## src/rtl/ex_mem_skid_reg.sv

```systemverilog
// EX->MEM pipeline-stage register with a two-entry skid buffer, valid/ready handshake,
// flush, squashable control bundle and a saturating backpressure counter.
module ex_mem_skid_reg #(
   parameter int DATA_W = 170,
   parameter int CTRL_W = 4,
   parameter int CNT_W  = 16
) (
   input  logic              clk_i,
   input  logic              rst_i,
   input  logic              flush_i,
   input  logic              in_valid_i,
   output logic              in_ready_o,
   input  logic [DATA_W-1:0] in_data_i,
   input  logic [CTRL_W-1:0] in_ctrl_i,
   output logic              out_valid_o,
   input  logic              out_ready_i,
   output logic [DATA_W-1:0] out_data_o,
   output logic [CTRL_W-1:0] out_ctrl_o,
   output logic [1:0]        occupancy_o,
   output logic [CNT_W-1:0]  stall_cnt_o,
   input  logic              stall_clr_i
);

   typedef enum logic [1:0] {
      ST_EMPTY = 2'd0,
      ST_FULL  = 2'd1,
      ST_SKID  = 2'd2
   } state_t;

   state_t            state_q;
   state_t            state_d;
   logic [DATA_W-1:0] m_data_q;
   logic [CTRL_W-1:0] m_ctrl_q;
   logic [DATA_W-1:0] s_data_q;
   logic [CTRL_W-1:0] s_ctrl_q;
   logic              in_ready_q;
   logic              out_valid_q;
   logic [1:0]        occ_q;
   logic [1:0]        occ_d;
   logic [CNT_W-1:0]  stall_cnt_q;
   logic              in_fire;
   logic              out_fire;
   logic              load_m_in;
   logic              load_m_skid;
   logic              load_s;

   assign in_fire  = in_valid_i & in_ready_q;
   assign out_fire = out_valid_q & out_ready_i;

   always_comb begin
      state_d     = state_q;
      load_m_in   = 1'b0;
      load_m_skid = 1'b0;
      load_s      = 1'b0;
      occ_d       = 2'd0;
      if (flush_i) begin
         state_d = ST_EMPTY;
      end else begin
         case (state_q)
            ST_EMPTY: begin
               if (in_fire) begin
                  state_d   = ST_FULL;
                  load_m_in = 1'b1;
               end
            end
            ST_FULL: begin
               if (in_fire && out_fire) begin
                  load_m_in = 1'b1;
               end else if (in_fire) begin
                  state_d = ST_SKID;
                  load_s  = 1'b1;
               end else if (out_fire) begin
                  state_d = ST_EMPTY;
               end
            end
            ST_SKID: begin
               if (out_fire) begin
                  state_d     = ST_FULL;
                  load_m_skid = 1'b1;
               end
            end
            default: state_d = ST_EMPTY;
         endcase
      end
      case (state_d)
         ST_FULL: occ_d = 2'd1;
         ST_SKID: occ_d = 2'd2;
         default: occ_d = 2'd0;
      endcase
   end

   // Handshake flags and control are precomputed from the next state so every
   // output leaves straight from a flop; control is squashed on entry to EMPTY.
   always_ff @(posedge clk_i) begin
      if (rst_i) begin
         state_q     <= ST_EMPTY;
         m_data_q    <= '0;
         m_ctrl_q    <= '0;
         s_data_q    <= '0;
         s_ctrl_q    <= '0;
         in_ready_q  <= 1'b1;
         out_valid_q <= 1'b0;
         occ_q       <= 2'd0;
      end else begin
         state_q     <= state_d;
         in_ready_q  <= (state_d != ST_SKID);
         out_valid_q <= (state_d != ST_EMPTY);
         occ_q       <= occ_d;
         if (load_m_in) begin
            m_data_q <= in_data_i;
         end else if (load_m_skid) begin
            m_data_q <= s_data_q;
         end
         if (state_d == ST_EMPTY) begin
            m_ctrl_q <= '0;
         end else if (load_m_in) begin
            m_ctrl_q <= in_ctrl_i;
         end else if (load_m_skid) begin
            m_ctrl_q <= s_ctrl_q;
         end
         if (load_s) begin
            s_data_q <= in_data_i;
            s_ctrl_q <= in_ctrl_i;
         end
      end
   end

   always_ff @(posedge clk_i) begin
      if (rst_i || stall_clr_i) begin
         stall_cnt_q <= '0;
      end else if (out_valid_q && !out_ready_i && (stall_cnt_q != {CNT_W{1'b1}})) begin
         stall_cnt_q <= stall_cnt_q + CNT_W'(1);
      end
   end

   assign in_ready_o  = in_ready_q;
   assign out_valid_o = out_valid_q;
   assign out_data_o  = m_data_q;
   assign out_ctrl_o  = m_ctrl_q;
   assign occupancy_o = occ_q;
   assign stall_cnt_o = stall_cnt_q;

endmodule

```

## config.mk

```make
export PLATFORM = asap7
export DESIGN_NAME = ex_mem_skid_reg
export DESIGN_NICKNAME = d
export VERILOG_FILES = /design/src/rtl/ex_mem_skid_reg.sv
export SDC_FILE = /design/constraint.sdc
export NUM_CORES = 1
export LEC_CHECK = 0
export CORE_MARGIN = 1
export CORE_UTILIZATION = 55
export CORNER = BC
export DETAILED_ROUTE_END_ITERATION = 7
export DONT_BUFFER_PORTS = 1
export GPL_ROUTABILITY_DRIVEN = 0
export GPL_TIMING_DRIVEN = 0
export PLACE_DENSITY = 0.81
export RECOVER_POWER = 50
export SETUP_SLACK_MARGIN = 5.0
export SLEW_MARGIN = 40
export SYNTH_ARGS = -nofsm -noshare
export SYNTH_HDL_FRONTEND = slang
export SYNTH_SLANG_ARGS = --single-unit
```

## constraint.sdc

```tcl
# times in ps, capacitances in fF
create_clock -name clk_i -period 420 [get_ports clk_i]
set_input_delay 63 -clock clk_i [delete_from_list [all_inputs] [get_ports clk_i]]
set_output_delay 63 -clock clk_i [all_outputs]
set_load 3 [all_outputs]
```

==> impl_metrics.py, run 1 <==
metrics = {
    "power": {
        "vdd.ir_drop.worst_mv": 5.96,
        "pwr_density_cell_mw_per_mm2": 10800,
        "totalPowerFinal_mw": 3.01,
        "leakagePower_nw": 150,
    },
    "route": {
        "wirelength_m2_um": 2010,
        "wl_m4_um": 815,
        "wl_m3_um": 2880,
        "routed_wire_length_per_instance_um": 2.70,
        "dr_total_vias": 17800,
        "vias_per_cell": 7.99,
        "drt_drc_violations_left": 0,
        "drt_pre_antenna_iters": 4,
        "postRouteAntennaNets": 0,
        "routed_wl_um": 6020,
        "first_iter_violations": 419,
    },
    "sta": {
        "rsz0062_at_grt": "no",
        "fin_skew_ps": 8.75,
        "setup_total_negative_slack_ps": 0,
        "setup_slack_ps": 183,
        "highest_clock_rate_ghz": 4.22,
        "min_period_over_period_pct": 56.4,
        "worst_slew_pin_slew_ps": 52.6,
        "layout_min_cycle_time_ps": 237,
        "max_slew_margin_pct": 83.5,
        "timing.final.max_slew_violations": 0,
        "final_hold_viol_count": 0,
        "fin_worst_hold_slack_ps": 3.57,
        "setup_viol": 0,
    },
    "critical_path": {
        "crit_chain": "INVx1 > AO21x1 > OR3x1 > BUFx2 > BUFx2 > BUFx3 > NAND2x1 > OA211x2",
        "crit_arrival_ps": 296,
        "critical_path_s_most_frequent_cell": "BUFx2_ASAP7_75t_R",
        "cp_capture_point": "s_data_q[113]$_SDFFE_PP0P_",
        "slowest_delay_ps": 49,
        "reg2reg_depth": 8,
        "critical_path_cell_count": 8,
        "end_kind": "flip-flop",
        "reg2reg_slack_ps": 183,
        "critical_path.n_buffers_inverters": 4,
        "worstSetupStartpoint": "out_valid_o$_SDFF_PP0_",
        "criticalPathCategory": "reg -> reg",
        "crit_required_ps": 479,
        "worstReg2RegStart": "out_valid_o$_SDFF_PP0_",
        "r2r_end": "s_data_q[113]$_SDFFE_PP0P_",
        "critical-path-top-delay-family": "buffers and inverters",
        "crit_path_max_fanout": 10,
        "setup.worst_path.start_class": "flip-flop",
        "critical_path_top_delay_cell": "DFFHQNx1_ASAP7_75t_R",
    },
    "synth": {
        "syn-num-nets": 2053,
        "netlist_area_um2": 253,
        "ys_seq_elements": 370,
        "synth.area.top_cells": "DFFHQNx1_ASAP7_75t_R (43%), AOI211x1_ASAP7_75t_R (12%), AO22x1_ASAP7_75t_R (9.0%), OA211x2_ASAP7_75t_R (8.1%), OA21x2_ASAP7_75t_R (7.2%)",
        "netlist_instances": 1873,
        "synth_top_area_share_pct": 42.7,
        "netlist_cell_types": 27,
        "synth_most_common_cell": "INVx1_ASAP7_75t_R",
        "avgSynthCellArea_um2": 0.135,
        "synth.cells.most_frequent": "INVx1_ASAP7_75t_R (375), DFFHQNx1_ASAP7_75t_R (370), NAND2x1_ASAP7_75t_R (181), OA21x2_ASAP7_75t_R (179)",
        "seq_area_frac_synth_pct": 42.7,
        "synth_async_sr_flop_share_pct": 0,
        "synthesis_warning_total": 1,
        "netlist.top_cell.by_area": "DFFHQNx1_ASAP7_75t_R",
        "yosys_most_used_dff": "DFFHQNx1_ASAP7_75t_R",
    },
    "grt": {
        "grt_max_degree": 26,
        "overflow": 0,
        "grt_first_pass_wirelength_um": 8890,
        "first_global_vias": 16400,
        "globalRouteTotalUtil_pct": 12.4,
    },
    "clock_network": {
        "cts.clk_slew.worst_paths_ps": 14,
        "htree_levels": 1,
        "cts_sinks": 370,
        "cts_made_buffers": 20,
        "cts_tree": "done",
        "cts_root_buf": "BUFx8_ASAP7_75t_R",
        "insertion_delay_ps": 70,
        "cts_post_setup_buffers_inserted": 0,
        "clock_path_buffers": 3,
    },
    "floorplan": {
        "dieHeight_um": 23.4,
        "start_util_pct": 55.4,
        "std_cell_rows": 79,
        "coreArea_um2": 456,
        "die-width_um": 23.4,
        "num_io_pins": 374,
        "die-area_um2": 549,
    },
    "worst_hold_path": {
        "hold_path_depth": 1,
        "hp-class": "in -> reg",
    },
    "outcome": {
        "outcome": "finished clean",
    },
    "place": {
        "portBuffers": 0,
        "place_ws_ps": 178,
        "detailed_place_hpwl_um": 4170,
    },
    "layout": {
        "layout-drive-gt1-share_pct": 36.0,
        "fill_cells": 2065,
        "design.final.nets": 2237,
        "n_antenna_cell": 0,
        "final_core_util_pct": 61.0,
        "areaGrowthSynthToFinish_pct": 10.1,
    },
    "flow_run": {
        "drv.max_cap_violation_count": 0,
    },
}
## state kept, by name (all words and copies together), names as in the netlist, 2 cells and up
| name | count |
|---|---|
| s_ctrl_q | 4 |
| occupancy_o | 2 |
| out_ctrl_o | 4 |
| out_data_o | 170 |
| state_q | 2 |
| s_data_q | 170 |
| stall_cnt_o | 16 |
## layout by cell type (no fill, tap or decap), types with 3 or more instances in the layout
cell                  count
BUFx12_ASAP7_75t_R        3
AO22x1_ASAP7_75t_R      174
AOI211x1_ASAP7_75t_R    175
BUFx4f_ASAP7_75t_R       15
OAI21x1_ASAP7_75t_R       7
DFFHQNx1_ASAP7_75t_R    370
AO21x1_ASAP7_75t_R        6
OR4x1_ASAP7_75t_R         4
AND2x2_ASAP7_75t_R        7
INVx3_ASAP7_75t_R         3
NAND2x1_ASAP7_75t_R     181
AND3x1_ASAP7_75t_R        9
OA211x2_ASAP7_75t_R     175
BUFx24_ASAP7_75t_R        3
OR3x1_ASAP7_75t_R        13
BUFx16f_ASAP7_75t_R      18
BUFx3_ASAP7_75t_R         5
INVx1_ASAP7_75t_R       375
NOR2x1_ASAP7_75t_R        9
XNOR2x2_ASAP7_75t_R       3
BUFx8_ASAP7_75t_R         3
OA21x2_ASAP7_75t_R      179
BUFx2_ASAP7_75t_R       322
## worst reg2reg max path: cells and delay by family (launching register included)
kind | cells | stage delay, ps
compound gates | 2 | 42
flops | 1 | 49
simple gates | 2 | 36
buf+inv | 4 | 103
## worst min path at each step
stage                                 startpoint                      endpoint  slack, ps
finish                              in_data_i[2]      s_data_q[2]$_SDFFE_PP0P_          4
global route                       in_data_i[58]     s_data_q[58]$_SDFFE_PP0P_       0.09
CTS                                in_data_i[49]     s_data_q[49]$_SDFFE_PP0P_      0.006
detailed placement  out_data_o[141]$_SDFFE_PP0P_  out_data_o[141]$_SDFFE_PP0P_         47
global placement     out_data_o[87]$_SDFFE_PP0P_   out_data_o[87]$_SDFFE_PP0P_         47
floorplan             out_ctrl_o[0]$_SDFFE_PP0P_    out_ctrl_o[0]$_SDFFE_PP0P_         46
## area by class of cell
type / count / area (µm²) / area share (%)
inverter: 375 / 16.4 / 5.90
multi-input combinational: 953 / 115 / 41.3
clock inverter: 4 / 0.365 / 0.131
tap: 158 / 4.61 / 1.66
clock buffer: 32 / 8.85 / 3.18
buffer: 175 / 13.3 / 4.79
timing repair buffer: 162 / 11.8 / 4.25
sequential: 370 / 108 / 38.8
## power by group
group | internal, mW | total, mW | switching [mW] | leakage, nW
Clock | 0.599 | 1.08 | 0.480 | 9.05
Combinational | 0.209 | 0.476 | 0.267 | 80.2
Sequential | 1.42 | 1.46 | 0.0387 | 60.5
## logic make-up after synthesis
kind of cell / Yosys count / synth area share (%)
and+or+nand+nor: 232 / 8.15
buffers and inverters: 550 / 11.8
xor gates and xnor gates: 4 / 0.260
AOI/OAI and AO/OA: 717 / 37.1
DFF: 370 / 42.7
## metal layers
metal  vias up  GRT usage [%]  share of wire, %
M6           0              0             0.017
M3        1348           24.8                48
M5           6           3.97               5.1
M1        6727              -                 -
M4         318           5.62                14
M2        9403           26.3                33
M7           -              0                 0
## through the flow
step / area (µm²) / instances
floorplan: 253 / 1873
global placement: 257 / 2031
detailed placement: 257 / 2031
CTS: 275 / 2186
global route: 278 / 2229
finish: 278 / 2229
## what timing repair did
action,4_1_cts,5_1_grt
hold buffers,119,43
resized for setup,0,0
hold endpoints to repair,119,43
Power figures use the tool's default switching activity.
==> inputs of run 2 (changes only) <==
--- a/config.mk
+++ b/config.mk
@@ -5,6 +5,7 @@
 export SDC_FILE = /design/constraint.sdc
 export NUM_CORES = 1
 export LEC_CHECK = 0
+export ABC_AREA = 1
 export CORE_MARGIN = 1
 export CORE_UTILIZATION = 55
 export CORNER = BC
==> constraint.sdc (replaced) <==
# times in ps, capacitances in fF
create_clock -name clk_i -period 230 [get_ports clk_i]
set_input_delay 34.5 -clock clk_i [delete_from_list [all_inputs] [get_ports clk_i]]
set_output_delay 34.5 -clock clk_i [all_outputs]
set_load 3 [all_outputs]
==> run 2 against run 1 <==
  * Clock skew fell by 4.0 ps
  * Combinational power up 140%
  * Clock power rose by 76%
  * Non-clock buffer count grew 452
  * Sequential power grew 84%
  * Area after synthesis shrank 2.0%
  * Sequential share of layout area fell by 4.1 points
  * Power up 90%
  * Synthesized cell count grew 0.27%
  * Final cell count is 23% higher
  * Setup slack got worse by 180 ps
  * Hold slack gained 2.0 ps
  * Critical endpoint is now out_data_o[127]$_SDFFE_PP0P_
  * Highest routed layer is now M7
==> impl_metrics.py, run 2 <==
metrics = {
    "grt": {
        "globalRouteTotalUtil_pct": 13.1,
        "overflow": 0,
        "grt_first_pass_wirelength_um": 9230,
        "grt_max_degree": 12,
        "first_global_vias": 18000,
    },
    "clock_network": {
        "cts.clk_slew.worst_paths_ps": 12,
        "cts_made_buffers": 43,
        "clock_path_buffers": 3,
        "cts_root_buf": "BUFx4_ASAP7_75t_R",
        "insertion_delay_ps": 75,
        "htree_levels": 2,
        "cts_sinks": 370,
        "cts_tree": "done",
    },
    "synth": {
        "syn-num-nets": 2058,
        "synth_top_area_share_pct": 43.6,
        "synth.area.top_cells": "DFFHQNx1_ASAP7_75t_R (44%), AOI21x1_ASAP7_75t_R (17%), AOI22x1_ASAP7_75t_R (10%), OA21x2_ASAP7_75t_R (7.3%), INVx1_ASAP7_75t_R (6.6%)",
        "synth_async_sr_flop_share_pct": 0,
        "yosys_most_used_dff": "DFFHQNx1_ASAP7_75t_R",
        "synthesis_warning_total": 1,
        "netlist_area_um2": 247,
        "avgSynthCellArea_um2": 0.132,
        "netlist_cell_types": 25,
        "netlist.top_cell.by_area": "DFFHQNx1_ASAP7_75t_R",
        "synth.cells.most_frequent": "INVx1_ASAP7_75t_R (373), DFFHQNx1_ASAP7_75t_R (370), AOI21x1_ASAP7_75t_R (365), OA21x2_ASAP7_75t_R (178), AO21x1_ASAP7_75t_R (172)",
        "seq_area_frac_synth_pct": 43.6,
        "netlist_instances": 1878,
        "ys_seq_elements": 370,
        "synth_most_common_cell": "INVx1_ASAP7_75t_R",
    },
    "floorplan": {
        "std_cell_rows": 78,
        "coreArea_um2": 446,
        "dieHeight_um": 23.2,
        "die-area_um2": 539,
        "start_util_pct": 55.5,
        "num_io_pins": 374,
        "die-width_um": 23.2,
    },
    "critical_path": {
        "reg2reg_slack_ps": 7,
        "crit_arrival_ps": 289,
        "slowest_delay_ps": 41,
        "critical_path_top_delay_cell": "DFFHQNx1_ASAP7_75t_R",
        "end_kind": "flip-flop",
        "criticalPathCategory": "reg -> reg",
        "setup.worst_path.start_class": "flip-flop",
        "critical_path.n_buffers_inverters": 4,
        "crit_required_ps": 296,
        "crit_chain": "NOR2x1 > NAND2x1 > NOR2x1 > BUFx6f > BUFx6f > BUFx4f > BUFx5 > AOI22x1 > OA21x2",
        "critical-path-top-delay-family": "buffers and inverters",
        "crit_path_max_fanout": 10,
    },
    "layout": {
        "multiInputGateArea_um2": 110,
        "areaGrowthSynthToFinish_pct": 25.7,
        "layout-drive-gt1-share_pct": 41.0,
        "layout_commonest_cell": "BUFx2_ASAP7_75t_R",
        "final_design_area_no_fill_um2": 311,
        "final-seq-area_um2": 108,
        "final_cell_mix": "BUFx2_ASAP7_75t_R (716), INVx1_ASAP7_75t_R (373), DFFHQNx1_ASAP7_75t_R (369)",
        "design.final.nets": 2736,
        "n_antenna_cell": 0,
        "fill_cells": 1720,
    },
    "sta": {
        "min_period_over_period_pct": 97.1,
        "setup_slack_ps": 6.64,
        "highest_clock_rate_ghz": 4.48,
        "setup_total_negative_slack_ps": 0,
        "rsz0062_at_grt": "yes",
        "layout_min_cycle_time_ps": 223,
        "timing.final.max_slew_violations": 0,
        "fin_worst_hold_slack_ps": 5.58,
        "fin_skew_ps": 4.70,
        "max_slew_margin_pct": 83.0,
        "worst_slew_pin_slew_ps": 54.3,
        "setup_viol": 0,
        "final_hold_viol_count": 0,
    },
    "place": {
        "place_ws_ps": -17.4,
        "detailed_place.area_um2": 252,
        "detailed_place_hpwl_um": 4160,
        "portBuffers": 0,
    },
    "route": {
        "routed_wl_um": 6610,
        "postRouteAntennaNets": 0,
        "first_iter_violations": 378,
        "dr_total_vias": 20200,
        "drt_pre_antenna_iters": 4,
        "drt_drc_violations_left": 0,
        "routed_wire_length_per_instance_um": 2.41,
        "vias_per_cell": 7.38,
    },
    "power": {
        "vdd.ir_drop.worst_mv": 10.0,
        "leakagePower_nw": 175,
        "totalPowerFinal_mw": 5.71,
        "pwr_density_cell_mw_per_mm2": 18400,
    },
    "worst_hold_path": {
        "hp-class": "in -> reg",
    },
    "flow_run": {
        "drv.max_cap_violation_count": 0,
    },
    "outcome": {
        "outcome": "finished clean",
    },
}
[run 2: worst min-delay path, delay by kind of cell]
kind                   cells  cell delay, ps
AOI/OAI and AO/OA          2              25
buffers and inverters      3              31
[run 2: final cells by class]
type | count | share of cell area (%)
Timing Repair Buffer | 633 | 15.1
Clock buffer | 72 | 3.20
Inverter | 376 | 5.30
Tap cell | 156 | 1.46
Sequential cell | 370 | 34.7
Buffer | 156 | 4.78
Multi-Input combinational cell | 976 | 35.5
[run 2: metrics by stage]
step	instances	util, %
6_report	2739	69.8
5_1_grt	2739	69.8
4_1_cts	2534	65.9
3_5_place_dp	2034	56.5
3_3_place_gp	2034	56.5
2_1_floorplan	1878	-
[run 2: per-layer routing]
metal / share of wire, % / wire, µm / vias up / GRT usage, %
M1: - / - / 7569 / -
M2: 32 / 2110 / 10700 / 28.5
M3: 51 / 3370 / 1623 / 27.3
M4: 12 / 803 / 323 / 4.35
M5: 5.0 / 330 / 2 / 3.95
M6: 0 / 0 / 2 / 0
M7: 0.060 / 4 / - / 0
[run 2: timing repair]
action / 4_1_cts / 5_1_grt
hold endpoints to repair: 369 / 291
gates cloned: 0 / 3
hold buffers: 423 / 188
gates resized for setup: 30 / 48
endpoints found under the setup margin: 289 / 281
setup buffers: 5 / 14
pin swaps: 2 / 2
[run 2: final timing paths]
path / startpoint / endpoint / depth (start not counted)
worst max-delay path: in_ready_o$_SDFF_PP1_ / out_data_o[127]$_SDFFE_PP0P_ / 9
worst min-delay path: in_data_i[39] / out_data_o[39]$_SDFFE_PP0P_ / 5
worst max register to register: in_ready_o$_SDFF_PP1_ / out_data_o[127]$_SDFFE_PP0P_ / 9
worst min register to register: s_data_q[34]$_SDFFE_PP0P_ / s_data_q[34]$_SDFFE_PP0P_ / 1
[run 2: logic make-up after synthesis]
kind of cell / Yosys count / synth area share [%]
flip-flops: 370 / 43.6
XOR/XNOR: 7 / 0.454
buffers and inverters: 532 / 11.8
AND/OR/NAND/NOR: 69 / 2.76
AO/OA/AOI/OAI: 900 / 41.3
[run 2: report_power, final]
group / internal [mW] / leakage [nW] / switching, mW
clock network: 1.04 / 8.12 / 0.868
logic: 0.509 / 106 / 0.609
registers: 2.59 / 60.6 / 0.101
total: 4.14 / 175 / 1.58
==> inputs of run 3 (changes only) <==
--- a/config.mk
+++ b/config.mk
@@ -5,7 +5,6 @@
 export SDC_FILE = /design/constraint.sdc
 export NUM_CORES = 1
 export LEC_CHECK = 0
-export ABC_AREA = 1
 export CORE_MARGIN = 1
 export CORE_UTILIZATION = 55
 export CORNER = BC
==> run 3 against run 2 <==
  * Via count hardly changed
  * Clock skew grew 3.6 ps
  * Clock power up 4%
  * Critical path depth shrank 2
  * Largest cell class unchanged
  * Sequential share of layout area is 0.51 points higher
==> impl_metrics.py, run 3 (synthesis gave the netlist of run 1 again) <==
metrics = {
    "outcome": {
        "outcome": "finished clean",
    },
    "clock_network": {
        "cts_made_buffers": 20,
        "cts_post_setup_buffers_inserted": 0,
        "cts_root_buf": "BUFx8_ASAP7_75t_R",
        "cts.clk_slew.worst_paths_ps": 15,
        "htree_levels": 1,
        "cts_tree": "done",
        "insertion_delay_ps": 70,
        "clock_path_buffers": 3,
        "cts_sinks": 370,
    },
    "critical_path": {
        "critical_path.n_buffers_inverters": 3,
        "crit_chain": "INVx1 > OR4x1 > OA21x2 > NOR2x1 > BUFx2 > BUFx2 > AOI211x1",
        "worstSetupStartpoint": "state_q[0]$_SDFF_PP0_",
        "reg2reg_depth": 7,
        "critical-path-top-delay-family": "buffers and inverters",
        "criticalPathCategory": "reg -> reg",
        "setup.worst_path.start_class": "flip-flop",
        "slowest_delay_ps": 46,
        "r2r_end": "out_data_o[17]$_SDFFE_PP0P_",
        "worstReg2RegStart": "state_q[0]$_SDFF_PP0_",
        "crit_required_ps": 291,
        "critical_path_s_most_frequent_cell": "BUFx2_ASAP7_75t_R",
        "cp_capture_point": "out_data_o[17]$_SDFFE_PP0P_",
        "reg2reg_slack_ps": 10,
        "crit_path_max_fanout": 10,
        "crit_arrival_ps": 281,
        "end_kind": "flip-flop",
        "critical_path_top_delay_cell": "DFFHQNx1_ASAP7_75t_R",
        "critical_path_cell_count": 7,
    },
    "route": {
        "wl_m3_um": 3490,
        "wl_m4_um": 844,
        "first_iter_violations": 455,
        "drt_pre_antenna_iters": 4,
        "vias_per_cell": 7.78,
        "dr_total_vias": 20200,
        "drt_drc_violations_left": 0,
        "routed_wire_length_per_instance_um": 2.63,
        "wirelength_m2_um": 2180,
        "postRouteAntennaNets": 0,
        "routed_wl_um": 6820,
    },
    "place": {
        "portBuffers": 0,
        "detailed_place_hpwl_um": 4170,
        "place_ws_ps": -2.23,
    },
    "sta": {
        "fin_skew_ps": 8.29,
        "max_slew_margin_pct": 83.6,
        "layout_min_cycle_time_ps": 220,
        "setup_viol": 0,
        "rsz0062_at_grt": "yes",
        "setup_slack_ps": 10.0,
        "highest_clock_rate_ghz": 4.55,
        "worst_slew_pin_slew_ps": 52.4,
        "min_period_over_period_pct": 95.7,
        "timing.final.max_slew_violations": 0,
        "setup_total_negative_slack_ps": 0,
        "final_hold_viol_count": 0,
    },
    "floorplan": {
        "die-width_um": 23.4,
        "dieHeight_um": 23.4,
        "die-area_um2": 549,
        "start_util_pct": 55.4,
        "std_cell_rows": 79,
        "num_io_pins": 374,
        "coreArea_um2": 456,
    },
    "layout": {
        "fill_cells": 1778,
        "final_cell_mix": "BUFx2_ASAP7_75t_R (656), INVx1_ASAP7_75t_R (373), DFFHQNx1_ASAP7_75t_R (370)",
        "design.final.nets": 2606,
        "n_antenna_cell": 0,
        "final_core_util_pct": 67.2,
        "layout_commonest_cell": "BUFx2_ASAP7_75t_R",
        "areaGrowthSynthToFinish_pct": 21.4,
        "layout-drive-gt1-share_pct": 45.8,
    },
    "grt": {
        "globalRouteTotalUtil_pct": 13.3,
        "gr-max-usage-layer": "M2",
        "grt_util_m4_pct": 4.47,
        "first_global_vias": 18000,
        "grt_first_pass_wirelength_um": 9620,
        "grt.m2_usage_pct": 28.3,
        "overflow": 0,
        "globalRoutem3Util_pct": 28.2,
        "grt_max_degree": 26,
    },
    "power": {
        "leakagePower_nw": 171,
        "pwr_density_cell_mw_per_mm2": 18600,
        "vdd.ir_drop.worst_mv": 12.3,
    },
    "worst_hold_path": {
        "hp-class": "in -> reg",
    },
    "flow_run": {
        "drv.max_cap_violation_count": 0,
    },
}
[run 3: cell types whose count changed in the layout (fill, tap and decap cells not counted), sizes merged, moves of 5 or more]
cell | previous run | this run
AOI21 | 365 | 1
AOI211 | 0 | 175
OA211 | 0 | 175
AO22 | 0 | 174
AOI22 | 170 | 0
AO21 | 172 | 6
NAND2 | 23 | 181
BUF | 861 | 738
NOR2 | 32 | 9
OR3 | 0 | 14
AND3 | 2 | 10
OAI21 | 15 | 7
XOR2 | 7 | 0
AND2 | 2 | 7
[run 3: worst min path at each step]
stage | depth (start not counted) | end | from | slack [ps]
2_1_floorplan | 1 | s_ctrl_q[0]$_SDFFE_PP0P_ | in_ctrl_i[0] | 46
3_3_place_gp | 1 | s_data_q[38]$_SDFFE_PP0P_ | in_data_i[38] | 46
3_5_place_dp | 1 | s_data_q[24]$_SDFFE_PP0P_ | in_data_i[24] | 46
4_1_cts | 2 | s_data_q[50]$_SDFFE_PP0P_ | in_data_i[50] | -19
5_1_grt | 4 | state_q[0]$_SDFF_PP0_ | in_valid_i | 0.2
6_report | 4 | state_q[0]$_SDFF_PP0_ | in_valid_i | 3
[run 3: repair_timing]
action / in CTS / in global routing
endpoints found under the setup margin: 47 / 298
resized for setup: 6 / 51
cloned: 0 / 2
endpoints found under the hold margin: 359 / 116
hold buffers: 415 / 114
pin swaps: 0 / 1
[run 3: stage by stage]
| stage | instances | power [mW] | hold slack (ps) | area [µm²] |
|---|---|---|---|---|
| 6_report | 2598 | 5.69 | 2.77 | 307 |
| 5_1_grt | 2598 | 5.79 | 0.167 | 307 |
| 4_1_cts | 2482 | 5.62 | -18.6 | 297 |
| 3_5_place_dp | 2031 | 3.54 | 45.8 | 257 |
| 3_3_place_gp | 2031 | 3.53 | 45.7 | 257 |
| 2_1_floorplan | 1873 | 3.44 | 45.6 | 253 |
[run 3: worst min-delay path: cells and delay by family]
kind	cells	cell delay, ps
compound gates	1	6
xor+xnor	1	17
simple gates	2	27
[run 3: per-layer routing]
metal	up-vias	part of all wire, %
M3	1773	51
M4	338	12
M5	2	4.4
M2	10600	32
M6	2	0
M7	-	0.044
M1	7465	-
[run 3: final cells by class]
cell class / count / area (µm²) / share of cell area (%)
Clock buffer: 32 / 8.85 / 2.89
Tap cell: 158 / 4.61 / 1.50
Sequential cell: 370 / 108 / 35.2
Timing Repair Buffer: 531 / 38.9 / 12.7
Clock inverter: 4 / 0.365 / 0.119
Multi-Input combinational cell: 953 / 115 / 37.4
Inverter: 375 / 16.4 / 5.36
Buffer: 175 / 14.8 / 4.83
[run 3: power breakdown]
group          leakage [nW]  internal, mW  switching [mW]
clock                  9.05          1.09           0.886
combinational           101         0.489           0.564
sequential             60.5          2.59          0.0737
